[config.mk]
export PLATFORM = asap7
export DESIGN_NAME = stage_mem_lsu
export DESIGN_NICKNAME = d
export VERILOG_FILES = /design/src/rtl/mips_cpu_pkg.sv /design/src/rtl/lsu_lane_align.sv /design/src/rtl/stage_mem_lsu.sv
export SDC_FILE = /design/constraint.sdc
export NUM_CORES = 1
export LEC_CHECK = 0
export ABC_AREA = 1
export BUFFER_PORTS_ARGS = -buffer_cell BUFx2_ASAP7_75t_R
export CORE_UTILIZATION = 41
export CORNER = TC
export DETAILED_ROUTE_END_ITERATION = 10
export MAX_ROUTING_LAYER = M5
export PLACE_DENSITY = 0.67
export SLEW_MARGIN = 30
export SYNTH_ARGS = -nofsm -noshare
export SYNTH_HDL_FRONTEND = slang
export SYNTH_SLANG_ARGS = --single-unit
export TNS_END_PERCENT = 100
[constraint.sdc]
# times in ps, capacitances in fF
create_clock -name clk -period 500 [get_ports clk]
set_input_delay 50 -clock clk [delete_from_list [all_inputs] [get_ports clk]]
set_output_delay 50 -clock clk [all_outputs]
set_load 5 [all_outputs]
[src/rtl/mips_cpu_pkg.sv]
// mips_cpu_pkg: types shared by the MIPS core pipeline stages.
// Register names, memop bundle, LSU state encoding, data defaults.
package mips_cpu_pkg;

  localparam int DATA_W_DEF = 32;
  localparam int ADDR_W_DEF = 32;

  typedef logic [31:0] word_t;
  typedef logic [63:0] double_word_t;

  typedef enum logic [1:0] {
    LS_NONE,
    LS_LOAD,
    LS_STORE
  } ls_type_e;

  typedef enum logic [1:0] {
    LS_BYTE,
    LS_HALF,
    LS_WORD
  } ls_width_e;

  typedef struct packed {
    ls_type_e  ls_type;
    ls_width_e ls_width;
    logic      sign;
  } memop_struct;

  typedef enum logic [4:0] {
    R_ZERO, R_AT, R_V0, R_V1,
    R_A0, R_A1, R_A2, R_A3,
    R_T0, R_T1, R_T2, R_T3,
    R_T4, R_T5, R_T6, R_T7,
    R_S0, R_S1, R_S2, R_S3,
    R_S4, R_S5, R_S6, R_S7,
    R_T8, R_T9, R_K0, R_K1,
    R_GP, R_SP, R_FP, R_RA
  } reg_enum;

  typedef enum logic [1:0] {
    LSU_IDLE,
    LSU_REQ,
    LSU_RESP
  } lsu_state_e;

endpackage

[src/rtl/lsu_lane_align.sv]
// lsu_lane_align: byte-enable, store lane placement and load extraction.
// Purely combinational; shared by request and response paths.
module lsu_lane_align
  import mips_cpu_pkg::*;
#(
  parameter  int DATA_W = DATA_W_DEF,
  localparam int NB     = DATA_W / 8,
  localparam int OFS    = $clog2(NB)
) (
  input  logic [OFS-1:0]    ofs,
  input  ls_width_e         ls_width,
  input  logic              sign,
  input  word_t             st_data,
  input  logic [DATA_W-1:0] rd_data,
  output logic [NB-1:0]     be,
  output logic [DATA_W-1:0] wdata,
  output word_t             ld_data
);

  logic [OFS-1:0]    wofs;
  logic [DATA_W-1:0] sh;

  assign wofs = ofs & ~OFS'(3);
  assign sh   = rd_data >> {ofs, 3'b000};

  always_comb begin
    be      = '0;
    wdata   = '0;
    ld_data = '0;
    unique case (1'b1)
      (ls_width == LS_BYTE): begin
        be      = NB'(1) << ofs;
        wdata   = {NB{st_data[7:0]}};
        ld_data = {{24{sign & sh[7]}}, sh[7:0]};
      end
      (ls_width == LS_HALF): begin
        be      = NB'(3) << ofs;
        wdata   = {(NB/2){st_data[15:0]}};
        ld_data = {{16{sign & sh[15]}}, sh[15:0]};
      end
      default: begin
        be      = NB'(15) << wofs;
        wdata   = {(NB/4){st_data}};
        ld_data = sh[31:0];
      end
    endcase
  end

endmodule

[src/rtl/stage_mem_lsu.sv]
// stage_mem_lsu: MEM stage, req/gnt/rvalid data memory port.
// MEM_MISALIGN_TRAP_EN: misaligned accesses trap via out_excp.
module stage_mem_lsu
  import mips_cpu_pkg::*;
#(
  parameter  int DATA_W = DATA_W_DEF,
  parameter  int ADDR_W = ADDR_W_DEF,
  localparam int NB     = DATA_W / 8,
  localparam int OFS    = $clog2(NB)
) (
  input  logic              clk,
  input  logic              rst_n,
  input  logic              in_valid,
  output logic              in_ready,
  input  logic              in_dm2rf,
  input  logic              in_hilowe,
  input  logic              in_rfwe,
  input  reg_enum           in_rfwa,
  input  double_word_t      in_mulres,
  input  word_t             in_alures,
  input  word_t             in_stdata,
  input  memop_struct       in_memop,
  output logic              out_valid,
  input  logic              out_ready,
  output logic              out_dm2rf,
  output logic              out_hilowe,
  output logic              out_rfwe,
  output reg_enum           out_rfwa,
  output double_word_t      out_mulres,
  output word_t             out_alures,
  output word_t             out_ldata,
`ifdef MEM_MISALIGN_TRAP_EN
  output logic              out_excp,
`endif
  output logic              dm_req,
  input  logic              dm_gnt,
  output logic              dm_we,
  output logic [NB-1:0]     dm_be,
  output logic [ADDR_W-1:0] dm_addr,
  output logic [DATA_W-1:0] dm_wdata,
  input  logic              dm_rvalid,
  input  logic [DATA_W-1:0] dm_rdata
);

  lsu_state_e        state, state_n;
  memop_struct       lat_op;
  logic [OFS-1:0]    lat_ofs;
  logic              in_fire, is_mem, go_mem;
  logic [OFS-1:0]    ofs_raw, ofs_al, ofs_sel;
  ls_width_e         w_sel;
  logic [NB-1:0]     be_w;
  logic [DATA_W-1:0] wdata_w;
  word_t             ld_w;
  logic [ADDR_W-1:0] addr_al;

  assign in_ready = (state == LSU_IDLE) && (!out_valid || out_ready);
  assign in_fire  = in_valid && in_ready;
  assign is_mem   = in_memop.ls_type inside {LS_LOAD, LS_STORE};
  assign ofs_raw  = in_alures[OFS-1:0];
  assign addr_al  = ADDR_W'(in_alures) & ~ADDR_W'(NB - 1);

  // Offset bits below the access size are dropped (forced alignment).
  always_comb begin
    ofs_al = ofs_raw;
    unique case (1'b1)
      (in_memop.ls_width == LS_HALF): ofs_al[0] = 1'b0;
      (in_memop.ls_width == LS_WORD): ofs_al[1:0] = 2'b00;
      default: ;
    endcase
  end

`ifdef MEM_MISALIGN_TRAP_EN
  logic trap;
  assign trap   = is_mem && (ofs_al != ofs_raw);
  assign go_mem = is_mem && !trap;
`else
  assign go_mem = is_mem;
`endif

  assign ofs_sel = (state == LSU_IDLE) ? ofs_al : lat_ofs;
  assign w_sel   = (state == LSU_IDLE) ? in_memop.ls_width
                                       : lat_op.ls_width;

  lsu_lane_align #(.DATA_W(DATA_W)) u_align (
    .ofs      (ofs_sel),
    .ls_width (w_sel),
    .sign     (lat_op.sign),
    .st_data  (in_stdata),
    .rd_data  (dm_rdata),
    .be       (be_w),
    .wdata    (wdata_w),
    .ld_data  (ld_w)
  );

  always_ff @(posedge clk or negedge rst_n) begin
    if (!rst_n) state <= LSU_IDLE;
    else        state <= state_n;
  end

  always_comb begin
    state_n = state;
    unique case (state)
      LSU_IDLE: if (in_fire && go_mem) state_n = LSU_REQ;
      LSU_REQ: if (dm_gnt) begin
        state_n = (lat_op.ls_type == LS_LOAD) ? LSU_RESP
                                              : LSU_IDLE;
      end
      LSU_RESP: if (dm_rvalid) state_n = LSU_IDLE;
      default: state_n = LSU_IDLE;
    endcase
  end

  always_ff @(posedge clk or negedge rst_n) begin
    if (!rst_n) begin
      dm_req     <= 1'b0;
      dm_we      <= 1'b0;
      dm_be      <= '0;
      dm_addr    <= '0;
      dm_wdata   <= '0;
      out_valid  <= 1'b0;
      out_dm2rf  <= 1'b0;
      out_hilowe <= 1'b0;
      out_rfwe   <= 1'b0;
      out_rfwa   <= R_ZERO;
      out_mulres <= '0;
      out_alures <= '0;
      out_ldata  <= '0;
`ifdef MEM_MISALIGN_TRAP_EN
      out_excp   <= 1'b0;
`endif
      lat_op     <= '0;
      lat_ofs    <= '0;
    end else begin
      if (out_valid && out_ready) out_valid <= 1'b0;
      unique case (state)
        LSU_IDLE: if (in_fire) begin
          out_dm2rf  <= in_dm2rf;
          out_hilowe <= in_hilowe;
          out_rfwe   <= in_rfwe;
          out_rfwa   <= in_rfwa;
          out_mulres <= in_mulres;
          out_alures <= in_alures;
          out_ldata  <= '0;
          lat_op     <= in_memop;
          lat_ofs    <= ofs_al;
          if (go_mem) begin
            dm_req   <= 1'b1;
            dm_we    <= (in_memop.ls_type == LS_STORE);
            dm_be    <= be_w;
            dm_addr  <= addr_al;
            dm_wdata <= wdata_w;
          end else begin
            out_valid <= 1'b1;
          end
`ifdef MEM_MISALIGN_TRAP_EN
          out_excp <= trap;
          if (trap) begin
            out_rfwe  <= 1'b0;
            out_dm2rf <= 1'b0;
          end
`endif
        end
        LSU_REQ: if (dm_gnt) begin
          dm_req <= 1'b0;
          dm_we  <= 1'b0;
          if (lat_op.ls_type != LS_LOAD) out_valid <= 1'b1;
        end
        LSU_RESP: if (dm_rvalid) begin
          out_ldata <= ld_w;
          out_valid <= 1'b1;
        end
        default: ;
      endcase
    end
  end

endmodule

==> metrics.csv, run 1 <==
metric;value;unit
status;finished clean;
ios;387;
row_count;72;
diodes;0;
crit_type;flip-flop to flip-flop;
relSlewSlack;49.55;%
final_antenna_net_count;0;
arrival;498;ps
seq_area_frac_synth;51.48;%
drive_gt1_share;41.62;%
placeableCoreArea;380.0;um^2
grt_setup_unrepaired;no;
grt_pass1_vias;13114;
final_cells;2249;
final_net_count;2270;
vdd_drop_max;3445;uV
cts_tree;done;
numCtsBuffers;26;
slew_violations;0;
drtIter0Drc;289;
crit_buf_inv;3;
power.density;11940;nW/um^2
grt-ovfl-total;0;
slowest_stage;DFFASRHQNx1;
cts_root_buf;BUFx4;
grt_pass1_wl;6.715;mm
postCtsSetupBuffers;0;
die-area;466.7;um^2
cp-end-kind;flip-flop;
clk_pin_slew;16;ps
synth.area.top_cells;DFFASRHQNx1, AO21x1, INVx1, NOR2x1, OAI21x1;
port_buffers;384;
slowest_delay;71;ps
critPathLaunchType;flip-flop;
post-route-period-util;83.27;%
netlist.area_leader.share;51.48;%
worst_slew_pin_slew;161.5;ps
post_drt_wl_per_cell;2.009;um
path_cells;AND2x4, AND3x1, AND2x2, INVx2, BUFx3, AOI22x1, BUFx2;
syn-instance-count;1131;
path_delay_family;simple AND/OR/NAND/NOR gates;
start_util;41.47;%
worst_ep_required_time;582;ps
die_w;21.60;um
period_needed;416.3;ps
synth-seq-cells;214;
avgSynthCellArea;0.1393;um^2
grt_usage;14.66;%
syn_to_final_growth;46.55;%
detailed_place_hpwl;3.015;mm
dp.cells;1821;
die_height;21.60;um
fillers;1846;
min_path_type;primary input to flip-flop;
first_pass_iters;4;
viasPerCell;6.209;
synth.largest_area_cell;DFFASRHQNx1;
routed_wl;4.518;mm
synth.distinct_cells;32;
drv_cap;0;
finalHoldViolations;0;
drt_drc_violations_left;0;
grt_max_degree;109;
p_leak;161.1;nW
synth_area;157.6;um^2
cts.sinks;214;
h-tree-depth;1;
insertion_delay;100;ps
setup_violations;0;
crit_fanout;23;
finish.utilization;60.77;%
gp_congestion;0.6259;
fmax;2402;MHz
cts_buffer_depth;3;
clock_skew;8.382;ps
ys_warn_count;1;
final.setup.tns;0;ps
cts-hold-fix-buffers;332;
vias;13965;
## flip-flops by register name (all words and copies together) (netlist names)
signal and cells:
dm_req 1, dm_wdata 32, dm_addr 30, out_ldata 32, state 2, out_mulres 64, lat_ofs 2, dm_we 1
lat_op 5, out_rfwa 5, out_dm2rf 1, out_alures 32, out_valid 1, out_rfwe 1, dm_be 4, out_hilowe 1
## cell usage in the layout (no fill, tap or decap), drive strengths merged, types with 2 or more instances in the layout
| master | count |
|---|---|
| AO21 | 175 |
| AND3 | 59 |
| OA21 | 13 |
| AND2 | 11 |
| TIEHI | 214 |
| OA22 | 8 |
| AOI22 | 24 |
| DFFASRHQN | 214 |
| NAND2 | 64 |
| INV | 247 |
| AOI21 | 47 |
| BUF | 830 |
| NOR2 | 120 |
| NOR3 | 16 |
| OAI21 | 48 |
| TIELO | 2 |
| OAI22 | 7 |
## per-layer routing
layer | GRT usage, % | share of wire [%] | wire, um
M4 | 4.535 | 13 | 567
M7 | - | 0 | 0
M2 | 24.55 | 34 | 1526
M6 | - | 0 | 0
M5 | 3.358 | 5.2 | 233
M3 | 22.81 | 48 | 2191
## worst reg2reg max path, stage by stage, from the launching register on
cell	delay [ps]
DFFASRHQNx1	71
AND2x4	39
AND3x1	51
AND2x2	62
INVx2	64
BUFx3	57
AOI22x1	33
BUFx2	22
## final timing paths
| check | cells past startpoint | start | endpoint | slack [ps] |
|---|---|---|---|---|
| setup / recovery | 7 | state[0]$_DFFE_PN0P_ | dm_wdata[28]$_DFFE_PN0P_ | 84 |
| hold / removal | 4 | in_alures[13] | dm_addr[13]$_DFFE_PN0P_ | 5 |
| setup reg to reg | 7 | state[0]$_DFFE_PN0P_ | dm_wdata[28]$_DFFE_PN0P_ | 84 |
| hold reg to reg | 1 | out_ldata[9]$_DFFE_PN0P_ | out_ldata[9]$_DFFE_PN0P_ | 56 |
| max in group asynchronous | 5 | rst_n | out_mulres[40]$_DFFE_PN0P_ | 409 |
| min in group asynchronous | 5 | rst_n | lat_ofs[1]$_DFFE_PN0P_ | 29 |
## stage by stage
step	total power (W)	instance area (um^2)	hold slack, ps	setup WS [ps]
3_5_place_dp	0.002239	195.5	57.04	94.77
5_1_grt	0.002846	230.9	-0.4185	69.43
6_report	0.002757	230.9	4.973	83.67
2_1_floorplan	0.001892	166.9	28.84	164.6
3_3_place_gp	0.002222	194.7	57.07	99.82
4_1_cts	0.002733	226.3	0.05952	90.87
## cell usage after synthesis, drive strengths merged
cell type and n:
DFFASRHQN 214, XOR2 1, AOI21 47, TIELO 1, OR2 1, TIEHI 1, AO21 175, OAI22 7
OA22 8, OAI21 48, OR3 1, AND2 11, INV 246, OA21 13, AOI22 24, AND3 59
NOR2 120, NOR3 16, OA211 1, NAND2 64, NAND3 1, BUF 71, AO22 1
## report_power, final
part	switching, W	internal (W)	leakage (nW)	total [W]
combinational	0.000891	0.000560	117	0.00145
sequential	0.000133	0.000758	36.0	0.000891
clock	0.000178	0.000238	8.51	0.000416
total	0.00120	0.00156	161	0.00276
## kinds of logic after synthesis
kind of cell,share of synthesized area (%)
buf+inv,10.88
flops,51.48
other cells,0.05551
compound gates,21.35
simple gates,16.13
xor+xnor,0.1018
## layout make-up
class / instances / area [um^2] / share of cell area [%]
Tap cell: 144 / 4.199 / 1.818
Multi-Input combinational cell: 598 / 59.22 / 25.65
Clock buffer: 41 / 6.342 / 2.746
Clock inverter: 1 / 0.08748 / 0.03788
Sequential cell: 214 / 81.12 / 35.13
Timing Repair Buffer: 789 / 59.63 / 25.82
Tie cell: 216 / 9.448 / 4.091
Inverter: 246 / 10.88 / 4.710
(Power assumes the default switching activity.)
==> run 2, diff against run 1 <==
==> constraint.sdc (replaced) <==
# times in ps, capacitances in fF
create_clock -name clk -period 420 [get_ports clk]
set_input_delay 42 -clock clk [delete_from_list [all_inputs] [get_ports clk]]
set_output_delay 42 -clock clk [all_outputs]
set_load 5 [all_outputs]
==> run 2 against run 1 <==
Against the previous run:
- worst hold slack improved by 2.1 ps
- global-route usage increased by 0.19 points
- sequential share of layout area decreased by 1.0 points
- count of clock-buffer cells in the layout increased by 6
- critical path type unchanged
- critical endpoint is now out_ldata[12]$_DFFE_PN0P_
- largest cell class unchanged
==> metrics.csv, run 2 (synthesis results as in run 1) <==
metric;value;unit;change
drive_gt1_share;44.34;%;+2.7 points
largest_reg_flops;64;;unchanged
final_cells;2352;;+4.6%
final_net_count;2367;;+4.3%
grt_usage;14.86;%;+0.19 points
start_util;41.47;%;unchanged
vdd_drop_max;3894;uV;+13%
grt_pass1_vias;13411;;+2.3%
ios;387;;unchanged
gp_congestion;0.6222;;-0.59%
finalHoldViolations;0;;unchanged
final.setup.tns;0;ps;unchanged
final_cell_mix;BUFx2, INVx1, DFFASRHQNx1, TIEHIx1, AO21x1;;
dp.cells;1828;;+0.38%
crit_fanout;16;;-30%
final_antenna_net_count;0;;unchanged
mostFrequentLayoutCell;BUFx2;;
fmax;2659;MHz;+11%
cp-end-kind;flip-flop;;
first_pass_iters;4;;unchanged
critPathLaunchType;flip-flop;;
largest-register;out_mulres;;
post-route-period-util;89.54;%;+6.3 points
syn_to_final_growth;50.90;%;
vias;14342;;+2.7%
drtIter0Drc;355;;+23%
slew_violations;0;;unchanged
clk_pin_slew;15;ps;about the same
grt-ovfl-total;0;;unchanged
relSlewSlack;29.22;%;-20 points
crit_type;flip-flop to flip-flop;;
insertion_delay;99;ps;about the same
port_buffers;384;;unchanged
placeableCoreArea;380.0;um^2;unchanged
period_needed;376.1;ps;-40.27 ps
worst_slew_pin_slew;226.5;ps;+65.03 ps
routed_wl;4.540;mm;+0.49%
cts_buffer_depth;3;;unchanged
postCtsSetupBuffers;0;;unchanged
drv_cap;0;;unchanged
row_count;72;;unchanged
numCtsBuffers;27;;+3.8%
die-area;466.7;um^2;unchanged
post_drt_wl_per_cell;1.930;um;-3.9%
h-tree-depth;1;;unchanged
setup_violations;0;;unchanged
clock_skew;6.962;ps;-1.421 ps
cts_tree;done;;
status;finished clean;;
worst_ep_required_time;511;ps;-71 ps
arrival;467;ps;-31 ps
finalPower;0.003440;W;+25%
grt_setup_unrepaired;no;;
power.density;14470;nW/um^2;+21%
p_leak;167.9;nW;+4.2%
detailed_place_hpwl;2.996;mm;-0.64%
drt_drc_violations_left;0;;unchanged
grt_max_degree;86;;-21%
r2r_setup_slack;44;ps;-40 ps
die_w;21.60;um;unchanged
hold-worst-slack;7.080;ps;+2.106 ps
grt_pass1_wl;6.866;mm;+2.2%
diodes;0;;unchanged
min_path_type;primary input to flip-flop;;
cts_root_buf;BUFx4;;
viasPerCell;6.098;;-1.8%
die_height;21.60;um;unchanged
cts.sinks;214;;unchanged
-- run 2: worst max-delay path, stage by stage (launching register included) --
cell	delay [ps]
DFFASRHQNx1	71
AND2x4	40
INVx1	20
NAND2x1	66
AOI21x1	36
OAI21x1	26
AOI21x1	17
BUFx3	43
OAI21x1	27
OAI21x1	15
-- run 2: power breakdown --
part	switching, W	leakage (nW)	internal (W)	total [W]
clock	0.000223	9.51	0.000313	0.000536
combinational	0.00109	122	0.000754	0.00184
sequential	0.000158	36.0	0.000902	0.00106
total	0.00147	168	0.00197	0.00344
-- run 2: repair_timing --
item,in CTS,in global routing
hold buffers,376,98
endpoints found under the setup margin,0,0
hold endpoints to repair,283,57
-- run 2: area by class of cell --
class / count / area [um^2]
timing repair buffer: 885 / 65.73
clock inverter: 2 / 0.1604
multi-input combinational: 598 / 59.22
sequential: 214 / 81.12
inverter: 246 / 10.88
clock buffer: 47 / 7.028
tie: 216 / 9.448
tap: 144 / 4.199
fill: 1893 / 142.2
-- run 2: path summary, 6_finish.rpt --
kind,to,cells past startpoint,start
worst max-delay path,out_ldata[12]$_DFFE_PN0P_,9,state[0]$_DFFE_PN0P_
worst min-delay path,dm_wdata[22]$_DFFE_PN0P_,4,in_stdata[6]
max in group asynchronous,dm_wdata[14]$_DFFE_PN0P_,6,rst_n
min in group asynchronous,dm_addr[24]$_DFFE_PN0P_,5,rst_n
worst min register to register,out_ldata[9]$_DFFE_PN0P_,1,out_ldata[9]$_DFFE_PN0P_
worst max register to register,out_ldata[12]$_DFFE_PN0P_,9,state[0]$_DFFE_PN0P_
-- run 2: layer usage --
layer	wire (um)	share of wire, %	vias to the layer above	track usage, %
M7	0	0	-	-
M6	0	0	0	-
M5	240	5.3	0	3.121
M4	547	12	255	4.324
M3	2198	48	1005	23.09
M2	1553	34	7650	25.42
M1	-	-	5432	-
-- run 2: through the flow --
step	area (um^2)	utilization [%]	setup slack [ps]
3_3_place_gp	195.5	51.45	56.28
5_1_grt	237.8	62.57	30.20
6_report	237.8	62.57	43.94
2_1_floorplan	166.9	-	84.58
3_5_place_dp	195.5	51.45	51.44
4_1_cts	230.2	60.58	48.98
==> run 3, diff against run 2 <==
--- a/config.mk
+++ b/config.mk
@@ -12,6 +12,7 @@
 export DETAILED_ROUTE_END_ITERATION = 10
 export MAX_ROUTING_LAYER = M5
 export PLACE_DENSITY = 0.67
+export RECOVER_POWER = 100
 export SLEW_MARGIN = 30
 export SYNTH_ARGS = -nofsm -noshare
 export SYNTH_HDL_FRONTEND = slang
==> run 3 against run 2 <==
Against the previous run:
- via count barely moved
- wire length about the same
- clock skew grew 0.058 ps
- first-iteration DRC count decreased by 0.56%
- power decreased by 0.16%
- non-clock buffer count stayed put
- highest routed layer unchanged
==> metrics.csv, run 3 (synthesis results as in run 1) <==
metric;value;unit;change
r2r-start;state[0]$_DFFE_PN0P_;;
cp-end-kind;flip-flop;;
dr_wl_m3;2.197;mm;about the same
post-route-period-util;90.49;%;+0.96 points
hold_start;in_stdata[6];;
slew_violations;0;;unchanged
critPathLaunchType;flip-flop;;
grt_pass1_vias;13411;;unchanged
fillers;1901;;+0.42%
gp_congestion;0.6222;;unchanged
largest_reg_flops;64;;unchanged
wl_m4;567;um;+3.7%
cts-hold-fix-buffers;376;;unchanged
status;finished clean;;
vias;14347;;+0.035%
final.setup.tns;0;ps;unchanged
crit_type;flip-flop to flip-flop;;
place_ws;51.44;ps;unchanged
routed_wl;4.541;mm;about the same
final_cell_mix;BUFx2, INVx1, DFFASRHQNx1, TIEHIx1, AO21x1;;
start_util;41.47;%;unchanged
arrival;459;ps;-8 ps
port_buffers;384;;unchanged
h-tree-depth;1;;unchanged
fmax;2631;MHz;-1.1%
syn_to_final_growth;50.30;%;
setup_violations;0;;unchanged
grt_setup_unrepaired;no;;
diodes;0;;unchanged
ios;387;;unchanged
worst_ep_required_time;499;ps;-12 ps
post_drt_wl_per_cell;1.931;um;about the same
die_height;21.60;um;unchanged
largest-register;out_mulres;;
final_cells;2352;;unchanged
dp.cells;1828;;unchanged
final_antenna_net_count;0;;unchanged
min_path_type;primary input to flip-flop;;
die_w;21.60;um;unchanged
viasPerCell;6.100;;about the same
mostFrequentLayoutCell;BUFx2;;
cts_tree;done;;
startpoint;state[0]$_DFFE_PN0P_;;
die-area;466.7;um^2;unchanged
final_net_count;2367;;unchanged
grt_max_degree;86;;unchanged
insertion_delay;99;ps;about the same
cts_buffer_depth;3;;unchanged
worst_slack;39.92;ps;-4.017 ps
drt_drc_violations_left;0;;unchanged
first_pass_iters;4;;unchanged
p_leak;166.0;nW;-1.1%
crit_fanout;20;;+4
grt-ovfl-total;0;;unchanged
power.density;14500;nW/um^2;+0.24%
cts.sinks;214;;unchanged
cts_root_buf;BUFx4;;
finalPower;0.003434;W;-0.16%
clock_skew;7.020;ps;+0.05848 ps
grt_usage;14.86;%;unchanged
vdd_drop_max;3898;uV;+0.12%
finalHoldViolations;0;;unchanged
drtIter0Drc;353;;-0.56%
detailed_place_hpwl;2.996;mm;unchanged
drv_cap;0;;unchanged
numCtsBuffers;27;;unchanged
relSlewSlack;8.995;%;-20 points
clk_pin_slew;16;ps;about the same
row_count;72;;unchanged
worst_slew_pin_slew;291.2;ps;+64.73 ps
postCtsSetupBuffers;0;;unchanged
drive_gt1_share;44.29;%;-0.045 points
wl_m2;1.534;mm;-1.2%
top_layer;M5;;
placeableCoreArea;380.0;um^2;unchanged
grt_pass1_wl;6.866;mm;unchanged
period_needed;380.1;ps;+4.017 ps
==> run 3: cell type report <==
class | instances | area, um^2 | area share [%]
sequential | 214 | 81.12 | 34.25
tie | 216 | 9.448 | 3.989
inverter | 246 | 10.86 | 4.586
tap | 144 | 4.199 | 1.773
clock buffer | 47 | 7.028 | 2.967
clock inverter | 2 | 0.1604 | 0.06772
timing repair buffer | 885 | 64.85 | 27.38
multi-input combinational | 598 | 59.17 | 24.98
==> run 3: critical path: stages, from the launching register on <==
cell         delay (ps)
DFFASRHQNx1          71
AND2x4               39
NOR2x1               13
AO21x1               37
INVx2                51
OAI21x1              31
AOI21x1              17
BUFx3                46
NOR3x1               29
OAI21x1              16
==> run 3: per-layer routing <==
layer	up-vias	track usage [%]
M3	1018	23.09
M4	256	4.324
M1	5432	-
M5	0	3.121
M7	-	-
M2	7641	25.42
M6	0	-
==> run 3: final timing paths <==
path | end | slack (ps) | depth (start not counted)
worst min-delay path | dm_wdata[22]$_DFFE_PN0P_ | 7 | 4
worst max register to register | out_ldata[20]$_DFFE_PN0P_ | 40 | 9
worst max-delay path | out_ldata[20]$_DFFE_PN0P_ | 40 | 9
worst min register to register | out_ldata[8]$_DFFE_PN0P_ | 57 | 1
min in group asynchronous | out_alures[10]$_DFFE_PN0P_ | 37 | 5
max in group asynchronous | dm_wdata[14]$_DFFE_PN0P_ | 179 | 6
==> run 3: through the flow <==
step	area [um^2]	hold slack [ps]	util (%)
after floorplan	166.9	20.84	-
after global placement	195.5	56.06	51.45
after detailed placement	195.5	53.43	51.45
after CTS	230.2	-34.04	60.58
after global routing	236.8	0.4214	62.32
final	236.8	7.439	62.32
==> run 3: report_power, final <==
group / leakage (nW) / internal, W / switching [W] / total, W
combinational: 121 / 0.000750 / 0.00109 / 0.00184
sequential: 36.0 / 0.000903 / 0.000158 / 0.00106
clock: 9.51 / 0.000313 / 0.000223 / 0.000536
total: 166 / 0.00197 / 0.00147 / 0.00343
